[src/rtl/micro_sequencer.sv]
// Sequential front end of the control unit: instruction register, microstep
// counter, latched ALU flags, run/pause/single-step control and halt/fault status.
module micro_sequencer #(
    parameter int unsigned INSTRUCTION_WIDTH = 16,
    parameter int unsigned INSTRUCTION_STEPS = 32,
    parameter int unsigned RETIRED_WIDTH     = 32,
    localparam int unsigned STEP_WIDTH       = $clog2(INSTRUCTION_STEPS)
) (
    input  logic                         i_clk,
    input  logic                         i_reset,
    input  logic [INSTRUCTION_WIDTH-1:0] i_bus,
    input  logic                         i_ii,
    input  logic                         i_el,
    input  logic                         i_adv,
    input  logic                         i_hlt,
    input  logic                         i_alu_zero,
    input  logic                         i_alu_carry,
    input  logic                         i_alu_odd,
    input  logic                         i_run,
    input  logic                         i_step_req,
    output logic [INSTRUCTION_WIDTH-1:0] o_instruction,
    output logic [STEP_WIDTH-1:0]        o_step,
    output logic                         o_zero,
    output logic                         o_carry,
    output logic                         o_odd,
    output logic                         o_cycle_en,
    output logic                         o_halted,
    output logic                         o_fault,
    output logic [RETIRED_WIDTH-1:0]     o_retired
);

    typedef enum logic [1:0] {
        PAUSE = 2'd0,
        RUN   = 2'd1,
        HALT  = 2'd2
    } state_t;

    localparam logic [STEP_WIDTH-1:0] LAST_STEP = STEP_WIDTH'(INSTRUCTION_STEPS - 1);

    state_t state_q;
    state_t state_d;
    logic   step_req_q;
    logic   step_pulse;
    logic   last_step;

    // State register
    always_ff @(posedge i_clk) begin
        if (i_reset) begin
            state_q <= PAUSE;
        end else begin
            state_q <= state_d;
        end
    end

    // Next state and cycle enable
    always_comb begin
        state_d    = state_q;
        step_pulse = i_step_req & ~step_req_q;
        last_step  = (o_step == LAST_STEP);
        o_cycle_en = (state_q == RUN) | ((state_q == PAUSE) & step_pulse);

        case (state_q)
            PAUSE:   if (i_run)  state_d = RUN;
            RUN:     if (!i_run) state_d = PAUSE;
            default: state_d = HALT;
        endcase

        // A committed halt or a step overflow wins over run/pause tracking
        if (o_cycle_en && (i_hlt || (!i_adv && last_step))) begin
            state_d = HALT;
        end
    end

    // Datapath registers, all gated by the cycle enable
    always_ff @(posedge i_clk) begin
        if (i_reset) begin
            step_req_q    <= 1'b0;
            o_instruction <= '0;
            o_step        <= '0;
            o_zero        <= 1'b0;
            o_carry       <= 1'b0;
            o_odd         <= 1'b0;
            o_halted      <= 1'b0;
            o_fault       <= 1'b0;
            o_retired     <= '0;
        end else begin
            step_req_q <= i_step_req;
            if (o_cycle_en) begin
                if (i_ii) begin
                    o_instruction <= i_bus;
                end
                if (i_el) begin
                    o_zero  <= i_alu_zero;
                    o_carry <= i_alu_carry;
                    o_odd   <= i_alu_odd;
                end
                if (i_hlt) begin
                    o_halted <= 1'b1;
                end else if (i_adv) begin
                    o_step    <= '0;
                    o_retired <= o_retired + RETIRED_WIDTH'(1);
                end else if (last_step) begin
                    o_fault  <= 1'b1;
                    o_halted <= 1'b1;
                end else begin
                    o_step <= o_step + STEP_WIDTH'(1);
                end
            end
        end
    end

endmodule

[config.mk]
export PLATFORM = ihp-sg13g2
export DESIGN_NAME = micro_sequencer
export DESIGN_NICKNAME = d
export VERILOG_FILES = /design/src/rtl/micro_sequencer.sv
export SDC_FILE = /design/constraint.sdc
export NUM_CORES = 1
export LEC_CHECK = 0
export ABC_CLOCK_PERIOD_IN_PS = 2200
export BUFFER_PORTS_ARGS = -buffer_cell sg13g2_buf_2
export CORE_UTILIZATION = 43
export DETAILED_ROUTE_END_ITERATION = 8
export PLACE_DENSITY = 0.68
export SYNTH_ARGS = -nofsm -noshare
export SYNTH_HDL_FRONTEND = slang
export SYNTH_SLANG_ARGS = --single-unit
[constraint.sdc]
create_clock -name i_clk -period 2.2 [get_ports i_clk]
set_input_delay 0.22 -clock i_clk [delete_from_list [all_inputs] [get_ports i_clk]]
set_output_delay 0.22 -clock i_clk [all_outputs]
set_load 0.01 [all_outputs]
==> results.md, run 1 <==
- Ant diodes: 0
- Cts bufs inserted: 17
- Synthesized flop and latch total: 61
- Top Ports: 86
- Max H-tree Level: 4
- Share of cells above drive strength 1: 21.6%
- Tmin final: 1.49 ns
- Synth-to-layout area growth: 28.2%
- Hold crit path type: in2reg
- GRT Resource Usage Total: 6.65%
- Fin area: 0.00705 sq mm
- Clock group share of total power: 34.1%
- Most frequent cells in the layout: buf_2 (85), dfrbpq_1 (61), tiehi (61), nand2_1 (49), a21oi_1 (44)
- Switching Share: 15.4%
- Setup Viol. Count Final: 0
- Metal2 wire length: 5850 um
- Initial antenna violation count: 0
- Area of the multi-input gates: 0.00221 sq mm
- Internal: 0.00213 W
- CTS sink count: 61
- Critical path type: reg2reg
- P_sw: 0.000388 W
- Sequential Area: 0.00299 sq mm
- Drt pass-1 iters: 6
- Combinational fraction of design power: 4.7%
- Area share of and/or/nand/nor cells after synthesis: 25.5%
- PortBufs: 85
- RSZ-0062 raised after global routing: no
- CTS tree: built
- Pwr/cell area: 357 mW/mm^2
- Row cnt: 29
- CTS root buf: buf_4
- Peak supply drop: 5000 uV
- Outcome: complete, but fails checks
- Critical path capture point type: flip-flop
- Dpl cell area: 0.00664 sq mm
- Number of global-route vias before repair: 2581
- Setup TNS: 0 ns
- WP data required: 2.40 ns
- Total leakage power: 356 nW
- Crit Path Max Fanout: 8
- Failing checks: max-fanout violations
- Die Y-Extent: 148 um
- Final Hold Slack: 0.0438 ns
- Fin. Hold Viols: 0
- Syn avg cell area: 17.1 sq um
- Setup Skew: 0.00267 ns
- Commonest non-fill, non-tap cell in the layout: buf_2
- Metal3 WL: 4390 um
- Slew Limit Fails: 0
- Remaining DRCs: 0
- Total Routed Length: 10400 um
- Via count: 2564
- Unique masters post-synth: 32
- Seq pwr share: 61.3%
- Die footprint: 0.0219 sq mm
- Sequential fraction of the synthesis area: 54.4%
- FILL cells: 708
- Largest net degree at the start of global routing: 17
- Synth warn: 1
- Synthesized area: 0.00550 sq mm
- Antenna-violating nets left: 0
- Nets: 516
- Clock Path Buffers: 2
- Routed wire per std cell: 21.3 um
- Skew-Pair Late Insertion Delay: 0.33 ns
- Max-fanout violation count: 1
- Post-synthesis cell count: 321
- # Taps: 0
- CP Launch Type: flip-flop
- Global route overflow: 0
- Wire length on Metal4: 192 um
- Post_cts resized: 0
- Worst-Margin Slew: 0.359 ns
- GPL Wtd Cong: 0.522
- Mux share of post-synthesis cell area: 1.32%
- Total power: 0.00252 W
- Die width: 148 um
- Compound-Gate Fraction of Synth Area: 10.8%
- Post-synthesis xor/xnor area fraction: 2.64%
- Setup Fix Bufs, Post-CTS: 0
- First-pass GRT wire length: 16000 um
- Arr. time, crit path: 1.69 ns
- CORE AREA: 0.0123 sq mm
- Max_cap viols: 0
- Main combinational cell family by area after synthesis: simple AND/OR/NAND/NOR gates
- Initial Util: 44.6%
- Detailed placer's ending HPWL: 8250 um
- Post-CTS Hold Buffers: 0
- Vias per cell: 5.23
- Fmax: 673 MHz
- Relative slew slack: 85.7%
- Final worst path period share: 67.6%
- DR iter-0 viols: 113
- Reg clk slew, reported paths: 0.03 ns
==> cell families after synthesis <==
logic type / count (synthesis)
AOI/OAI and AO/OA: 65
DFF: 61
muxes: 4
and+or+nand+nor: 152
other: 1
xor gates and xnor gates: 10
buffers and inverters: 28
==> power by group through the flow <==
| stage | registers, W | clock network, W | logic [W] |
|---|---|---|---|
| finish | 0.00154 | 0.000858 | 0.000118 |
| global route | 0.00154 | 0.000933 | 0.000134 |
| CTS | 0.00154 | 0.000883 | 0.000118 |
| detailed placement | 0.00156 | 0 | 0.000118 |
| global placement | 0.00156 | 0 | 0.000116 |
| floorplan | 0.00156 | 0 | 0.0000661 |
==> registers in the layout, indices dropped and copies added (netlist names) <==
signal	flops
o_fault	1
o_retired	32
o_carry	1
o_zero	1
o_odd	1
o_step	5
state_q	2
o_halted	1
o_instruction	16
step_req_q	1
==> metal layers <==
| metal | global-route usage [%] | vias up | part of all wire, % |
|---|---|---|---|
| Metal1 | - | 1426 | - |
| Metal2 | 17.2 | 1090 | 56 |
| Metal3 | 10.2 | 43 | 42 |
| Metal4 | 0.0211 | 5 | 1.8 |
| Metal5 | 0 | - | 0.077 |
==> final cells by class <==
type                            count  area share (%)
Timing Repair Buffer              106            13.1
Multi-Input combinational cell    231            31.4
Clock inverter                      3           0.232
Sequential cell                    61            42.4
Tie cell                           61            6.28
Inverter                           11            1.03
Clock buffer                       17            5.56
==> per-stage QoR <==
stage	utilization [%]	setup WS, ns	cells
floorplan	-	1.01	381
global placement	53.9	0.747	470
detailed placement	53.9	0.680	470
CTS	57.2	0.668	490
global route	57.2	0.540	490
finish	57.2	0.714	490
==> synth_stat cells (all sizes together) <==
cell type / number / area (sq um)
dfrbpq: 61 / 2990
nand2: 49 / 356
a21oi: 44 / 399
nor2: 24 / 174
o21ai: 19 / 172
or3: 18 / 229
buf: 16 / 201
nand4: 15 / 163
inv: 11 / 72.6
nand3: 11 / 99.8
xnor2: 7 / 102
nand2b: 6 / 54.4
nor2b: 6 / 54.4
nor3: 6 / 61.7
nor4: 6 / 87.1
and2: 5 / 45.4
mux2: 4 / 72.6
and4: 3 / 43.5
xor2: 3 / 43.5
or2: 2 / 18.1
a21o: 1 / 12.7
a22oi: 1 / 10.8
and3: 1 / 12.7
dlygate4sd2: 1 / 14.5
tiehi: 1 / 7.26
==> worst paths after layout <==
check / from / depth (start not counted) / slack (ns) / to
setup / recovery: o_retired[3] / 6 / 0.71 / o_retired[29]
hold / removal: i_reset / 2 / 0.04 / o_retired[17]
setup reg to reg: o_retired[3] / 6 / 0.71 / o_retired[29]
hold reg to reg: state_q[1] / 1 / 0.28 / state_q[0]
==> worst max-delay path: stages (launching register included) <==
cell	delay [ns]
dfrbpq_1	0.23
nand4_1	0.23
nor3_2	0.14
nand4_1	0.31
buf_1	0.21
or3_1	0.17
a21oi_1	0.08
Note: power is estimated with default switching activity, not from simulation.
==> run 2: changes to the inputs <==
--- a/config.mk
+++ b/config.mk
@@ -5,7 +5,7 @@
 export SDC_FILE = /design/constraint.sdc
 export NUM_CORES = 1
 export LEC_CHECK = 0
-export ABC_CLOCK_PERIOD_IN_PS = 2200
+export ABC_CLOCK_PERIOD_IN_PS = 1490
 export BUFFER_PORTS_ARGS = -buffer_cell sg13g2_buf_2
 export CORE_UTILIZATION = 43
 export DETAILED_ROUTE_END_ITERATION = 8
==> constraint.sdc (replaced) <==
create_clock -name i_clk -period 1.49 [get_ports i_clk]
set_input_delay 0.149 -clock i_clk [delete_from_list [all_inputs] [get_ports i_clk]]
set_output_delay 0.149 -clock i_clk [all_outputs]
set_load 0.01 [all_outputs]
==> results.md, run 2 (synthesized netlist as in run 1, its figures left out) <==
- Vias per cell: 5.24 (+0.14%)
- Biggest register: o_retired
- Relative slew slack: 87.4% (+1.7 points)
- Via count: 2730 (+6.5%)
- Worst hold stages: 3 (+1)
- Total leakage power: 343 nW (-3.8%)
- Switching Share: 15.4% (+0.032 points)
- Total Routed Length: 10800 um (+3.4%)
- Reg clk slew, reported paths: 0.03 ns (about the same)
- GRT Resource Usage Total: 6.97% (+0.32 points)
- DR iter-0 viols: 114 (+0.88%)
- Die width: 148 um (unchanged)
- Cts bufs inserted: 17 (unchanged)
- CP Launch Type: flip-flop
- Min-delay src: i_reset
- Share of cells above drive strength 1: 21.1% (-0.52 points)
- GPL Wtd Cong: 0.520 (-0.44%)
- Max H-tree Level: 4 (unchanged)
- Setup Viol. Count Final: 0 (unchanged)
- Global route overflow: 0 (unchanged)
- Metal4 GRT Util: 0% (-0.021 points)
- Commonest non-fill, non-tap cell in the layout: buf_2
- First-pass GRT wire length: 16900 um (+5.6%)
- Metal2 wire length: 6120 um (+4.6%)
- Pwr/cell area: 503 mW/mm^2 (+41%)
- Failing checks: max-fanout violations
- GR Util Metal3: 10.4% (+0.23 points)
- FILL cells: 661 (-6.6%)
- Routed wire per std cell: 20.7 um (-2.7%)
- Critical path type: reg2reg
- Worst Hold End: o_retired[13]
- Drt pass-1 iters: 4 (-2)
- Final worst path period share: 91.6% (+24 points)
- Most frequent cells in the layout: buf_2 (89), dfrbpq_1 (61), tiehi (61), nand2_1 (49), a21oi_1 (44)
- Fin. Hold Viols: 0 (unchanged)
- Max_cap viols: 0 (unchanged)
- Remaining DRCs: 0 (unchanged)
- CTS sink count: 61 (unchanged)
- WP data required: 1.69 ns (-0.71 ns)
- Flop-to-flop setup slack: 0.12 ns (-0.59 ns)
- Ant diodes: 0 (unchanged)
- Initial Util: 44.6% (unchanged)
- Arr. time, crit path: 1.57 ns (-0.12 ns)
- Outcome: complete, but fails checks
- Global Route Metal2 Usage: 18.4% (+1.2 points)
- Detailed placer's ending HPWL: 8210 um (-0.45%)
- Hold crit path type: in2reg
- Final std cells w/o fill: 521 (+6.3%)
- Skew-Pair Late Insertion Delay: 0.33 ns (about the same)
- # Taps: 0 (unchanged)
- Reg2Reg Depth: 7 (+1)
- CTS root buf: buf_4
- Fmax: 733 MHz (+8.9%)
- Slew Limit Fails: 0 (unchanged)
- P_sw: 0.000581 W (+50%)
- Setup TNS: 0 ns (unchanged)
- Seq pwr share: 60.6% (-0.7 points)
- RSZ-0062 raised after global routing: no
- Clock Path Buffers: 2 (unchanged)
- Max-fanout violation count: 1 (unchanged)
- Largest net degree at the start of global routing: 17 (unchanged)
- Max reg flops: 32 (unchanged)
- Internal: 0.00318 W (+49%)
- Crit Path Max Fanout: 8 (unchanged)
- Placed Cells: 477 (+1.5%)
- R2r startpoint: o_retired[6]
- Clock group share of total power: 33.6% (-0.5 points)
- PortBufs: 85 (unchanged)
- Final Hold Slack: 0.0800 ns (+0.0362 ns)
- Tmin final: 1.37 ns (-0.121 ns)
- Wire length on Metal4: 169 um (-12%)
- Row cnt: 29 (unchanged)
- GRT Max-Usage Layer: Metal2
- Top Ports: 86 (unchanged)
- Critical path capture point type: flip-flop
- Combinational fraction of design power: 5.8% (+1.1 points)
- Synth-to-layout area growth: 36.1%
- Worst-Margin Slew: 0.316 ns (-0.0430 ns)
- Antenna-violating nets left: 0 (unchanged)
- Core Util, Final: 60.7% (+3.5 points)
- Die Y-Extent: 148 um (unchanged)
- Die footprint: 0.0219 sq mm (unchanged)
- Nets: 547 (+6.0%)
- Number of global-route vias before repair: 2691 (+4.3%)
- CORE AREA: 0.0123 sq mm (unchanged)
- Metal3 WL: 4500 um (+2.7%)
- Biggest registers after layout: o_retired x32, o_instruction x16, o_step x5
- Setup Skew: 0.00514 ns (+0.00247 ns)
- Critical R2R Capture: o_retired[24]
- Peak supply drop: 7880 uV (+58%)
- CTS tree: built
- Initial antenna violation count: 0 (unchanged)
[run 2: changes by cell type in the layout (fill, tap and decap cells not counted)]
| cell | change |
|---|---|
| buf_2 | +4 |
| buf_1 | +5 |
| dlygate4sd3_1 | +22 |
[run 2: layout make-up]
class | instances | area (sq um) | area share [%]
clock buffer | 17 | 392 | 5.24
inverter | 11 | 72.6 | 0.970
clock inverter | 3 | 16.3 | 0.218
tie | 61 | 443 | 5.92
sequential | 61 | 2990 | 40.0
multi-input combinational | 231 | 2210 | 29.6
timing repair buffer | 137 | 1360 | 18.1
[run 2: worst max-delay path by stage]
stage,startpoint,end
2_1_floorplan,o_retired[8],o_retired[24]
3_3_place_gp,o_retired[8],o_retired[30]
3_5_place_dp,o_retired[8],o_retired[24]
4_1_cts,i_step_req,o_cycle_en
5_1_grt,o_retired[6],o_retired[15]
6_report,o_retired[6],o_retired[24]
[run 2: routing by layer]
layer / part of all wire, % / up-vias
Metal5: 0 / -
Metal4: 1.6 / 0
Metal3: 42 / 43
Metal2: 57 / 1189
Metal1: - / 1498
[run 2: power by group through the flow]
stage	clock network (W)	registers [W]	logic (W)
after floorplan	0	0.00230	0.0000976
after global placement	0	0.00230	0.000177
after detailed placement	0	0.00230	0.000180
after CTS	0.00131	0.00228	0.000214
after global routing	0.00138	0.00228	0.000244
final	0.00126	0.00228	0.000218
[run 2: timing repair]
item,CTS,global route
setup buffers,0,2
setup endpoints to repair,0,5
gates resized for setup,0,3
endpoints found under the hold margin,21,2
hold buffers,21,1
[run 2: metrics by stage]
step           total power [W]  area [sq um]  setup slack (ns)
2_1_floorplan          0.00240          5930             0.298
3_3_place_gp           0.00248          6690             0.153
3_5_place_dp           0.00248          6690             0.109
4_1_cts                0.00380          7440            0.0358
5_1_grt                0.00390          7480           0.00413
6_report               0.00376          7480             0.125
[run 2: worst max-delay path, stage by stage (launching register included)]
cell	delay (ns)
dfrbpq_1	0.22
nand4_1	0.18
nor4_2	0.16
nand4_1	0.13
buf_1	0.14
buf_1	0.16
or3_1	0.17
a21oi_1	0.07
==> run 3: changes to the inputs <==
==> constraint.sdc (replaced) <==
create_clock -name i_clk -period 1.49 [get_ports i_clk]
set_input_delay 0.2235 -clock i_clk [delete_from_list [all_inputs] [get_ports i_clk]]
set_output_delay 0.2235 -clock i_clk [all_outputs]
set_load 0.01 [all_outputs]
==> results.md, run 3 (synthesized netlist as in run 1, its figures left out) <==
- Critical path capture point type: flip-flop
- Max H-tree Level: 4 (unchanged)
- CORE AREA: 0.0123 sq mm (unchanged)
- GRT Resource Usage Total: 6.97% (unchanged)
- DP Worst Slack: 0.110 ns (+0.000948 ns)
- Max-fanout violation count: 1 (unchanged)
- Fmax: 746 MHz (+1.8%)
- Biggest registers after layout: o_retired x32, o_instruction x16, o_step x5
- Global route overflow: 0 (unchanged)
- FILL cells: 712 (+7.7%)
- Clock group share of total power: 34.0% (+0.4 points)
- Setup Fix Bufs, Post-CTS: 0 (unchanged)
- Total Routed Length: 10600 um (-2.0%)
- Setup TNS: 0 ns (unchanged)
- Arr. time, crit path: 1.54 ns (-0.03 ns)
- Pwr/cell area: 522 mW/mm^2 (+3.7%)
- Die width: 148 um (unchanged)
- Initial antenna violation count: 0 (unchanged)
- Failing checks: max-fanout violations
- Max reg flops: 32 (unchanged)
- Nets: 528 (-3.5%)
- Most frequent cells in the layout: buf_2 (92), dfrbpq_1 (61), tiehi (61), nand2_1 (49), a21oi_1 (44)
- PortBufs: 85 (unchanged)
- GPL Wtd Cong: 0.521 (+0.25%)
- Via count: 2682 (-1.8%)
- Vias per cell: 5.34 (+2.0%)
- Tmin final: 1.34 ns (-0.0248 ns)
- Final worst path period share: 90.0% (-1.7 points)
- Outcome: complete, but fails checks
- R2r startpoint: o_retired[6]
- Combinational fraction of design power: 4.9% (-0.9 points)
- Synth-to-layout area growth: 30.1%
- Largest net degree at the start of global routing: 17 (unchanged)
- Switching Share: 15.5% (+0.054 points)
- Total leakage power: 351 nW (+2.6%)
- Min-delay src: i_step_req
- Ant diodes: 0 (unchanged)
- Max_cap viols: 0 (unchanged)
- Die footprint: 0.0219 sq mm (unchanged)
- CTS sink count: 61 (unchanged)
- Number of global-route vias before repair: 2743 (+1.9%)
- Routed wire per std cell: 21.1 um (+1.7%)
- Slew Limit Fails: 0 (unchanged)
- Detailed placer's ending HPWL: 8340 um (+1.5%)
- Relative slew slack: 87.4% (about the same)
- CP Launch Type: flip-flop
- Clock Path Buffers: 2 (unchanged)
- Internal: 0.00315 W (-0.91%)
- Antenna-violating nets left: 0 (unchanged)
- # Taps: 0 (unchanged)
- P_sw: 0.000578 W (-0.50%)
- Critical path type: reg2reg
- Post-CTS Hold Buffers: 0 (-100%)
- Final WS setup: 0.150 ns (+0.0248 ns)
- Worst-Margin Slew: 0.317 ns (+0.000886 ns)
- Fin. Hold Viols: 0 (unchanged)
- CTS root buf: buf_4
- Commonest non-fill, non-tap cell in the layout: buf_2
- Setup Viol. Count Final: 0 (unchanged)
- Reg clk slew, reported paths: 0.03 ns (about the same)
- Hold crit path type: in2reg
- Drt pass-1 iters: 4 (unchanged)
- Remaining DRCs: 0 (unchanged)
- CTS tree: built
- Setup Skew: 0.00333 ns (-0.00181 ns)
- WP data required: 1.69 ns (about the same)
- Die Y-Extent: 148 um (unchanged)
- Share of cells above drive strength 1: 22.7% (+1.6 points)
- Initial Util: 44.6% (unchanged)
- Critical path origin: o_retired[6]
- First-pass GRT wire length: 16900 um (-0.34%)
- Seq pwr share: 61.1% (+0.5 points)
- Top Ports: 86 (unchanged)
- Peak supply drop: 8280 uV (+5.2%)
- Row cnt: 29 (unchanged)
- Skew-Pair Late Insertion Delay: 0.33 ns (about the same)
- DR iter-0 viols: 101 (-11%)
- Biggest register: o_retired
- Cts bufs inserted: 17 (unchanged)
- Crit Path Max Fanout: 6 (-2)
- RSZ-0062 raised after global routing: no
[run 3: repair_timing]
action	CTS	global route
resized for setup	0	7
endpoints found under the hold margin	0	0
setup endpoints to repair	0	12
[run 3: routing by layer]
metal,vias to the layer above,track usage (%),wire [um]
Metal1,1459,-,-
Metal2,1169,17.8,5810
Metal3,54,10.9,4520
Metal4,0,0.0211,239
Metal5,-,0,0
[run 3: path summary, 6_finish.rpt]
check | to | slack [ns] | cells past startpoint
worst max register to register | o_retired[23] | 0.15 | 7
worst min-delay path | step_req_q | 0.05 | 2
worst min register to register | state_q[0] | 0.27 | 1
worst max-delay path | o_retired[23] | 0.15 | 7
[run 3: stage by stage]
stage	cells	util, %	instance area [sq um]	hold WS (ns)	power [W]
after CTS	502	58.0	7140	0.0403	0.00376
after floorplan	381	-	5930	0.252	0.00240
after global placement	482	54.6	6730	0.260	0.00248
after detailed placement	482	54.6	6730	0.258	0.00248
final	502	58.1	7150	0.0529	0.00373
after global routing	502	58.1	7150	0.0157	0.00388
[run 3: final cells by class]
type	count	area (sq um)	share of cell area, %
timing repair buffer	118	1020	14.3
multi-input combinational	231	2210	31.0
clock inverter	3	16.3	0.228
clock buffer	17	392	5.48
inverter	11	72.6	1.02
sequential	61	2990	41.8
tie	61	443	6.19
[run 3: worst max-delay path: stages, from the launching register on]
cell	delay, ns
dfrbpq_1	0.23
nand4_1	0.19
nor4_2	0.17
nand4_1	0.14
buf_2	0.13
buf_1	0.12
or3_1	0.16
a21oi_1	0.07
[run 3: power groups by stage]
stage	Clock [W]	Sequential (W)	Combinational (W)
CTS	0.00130	0.00228	0.000182
global route	0.00140	0.00228	0.000207
finish	0.00127	0.00228	0.000184
floorplan	0	0.00230	0.0000976
global placement	0	0.00230	0.000178
detailed placement	0	0.00230	0.000181
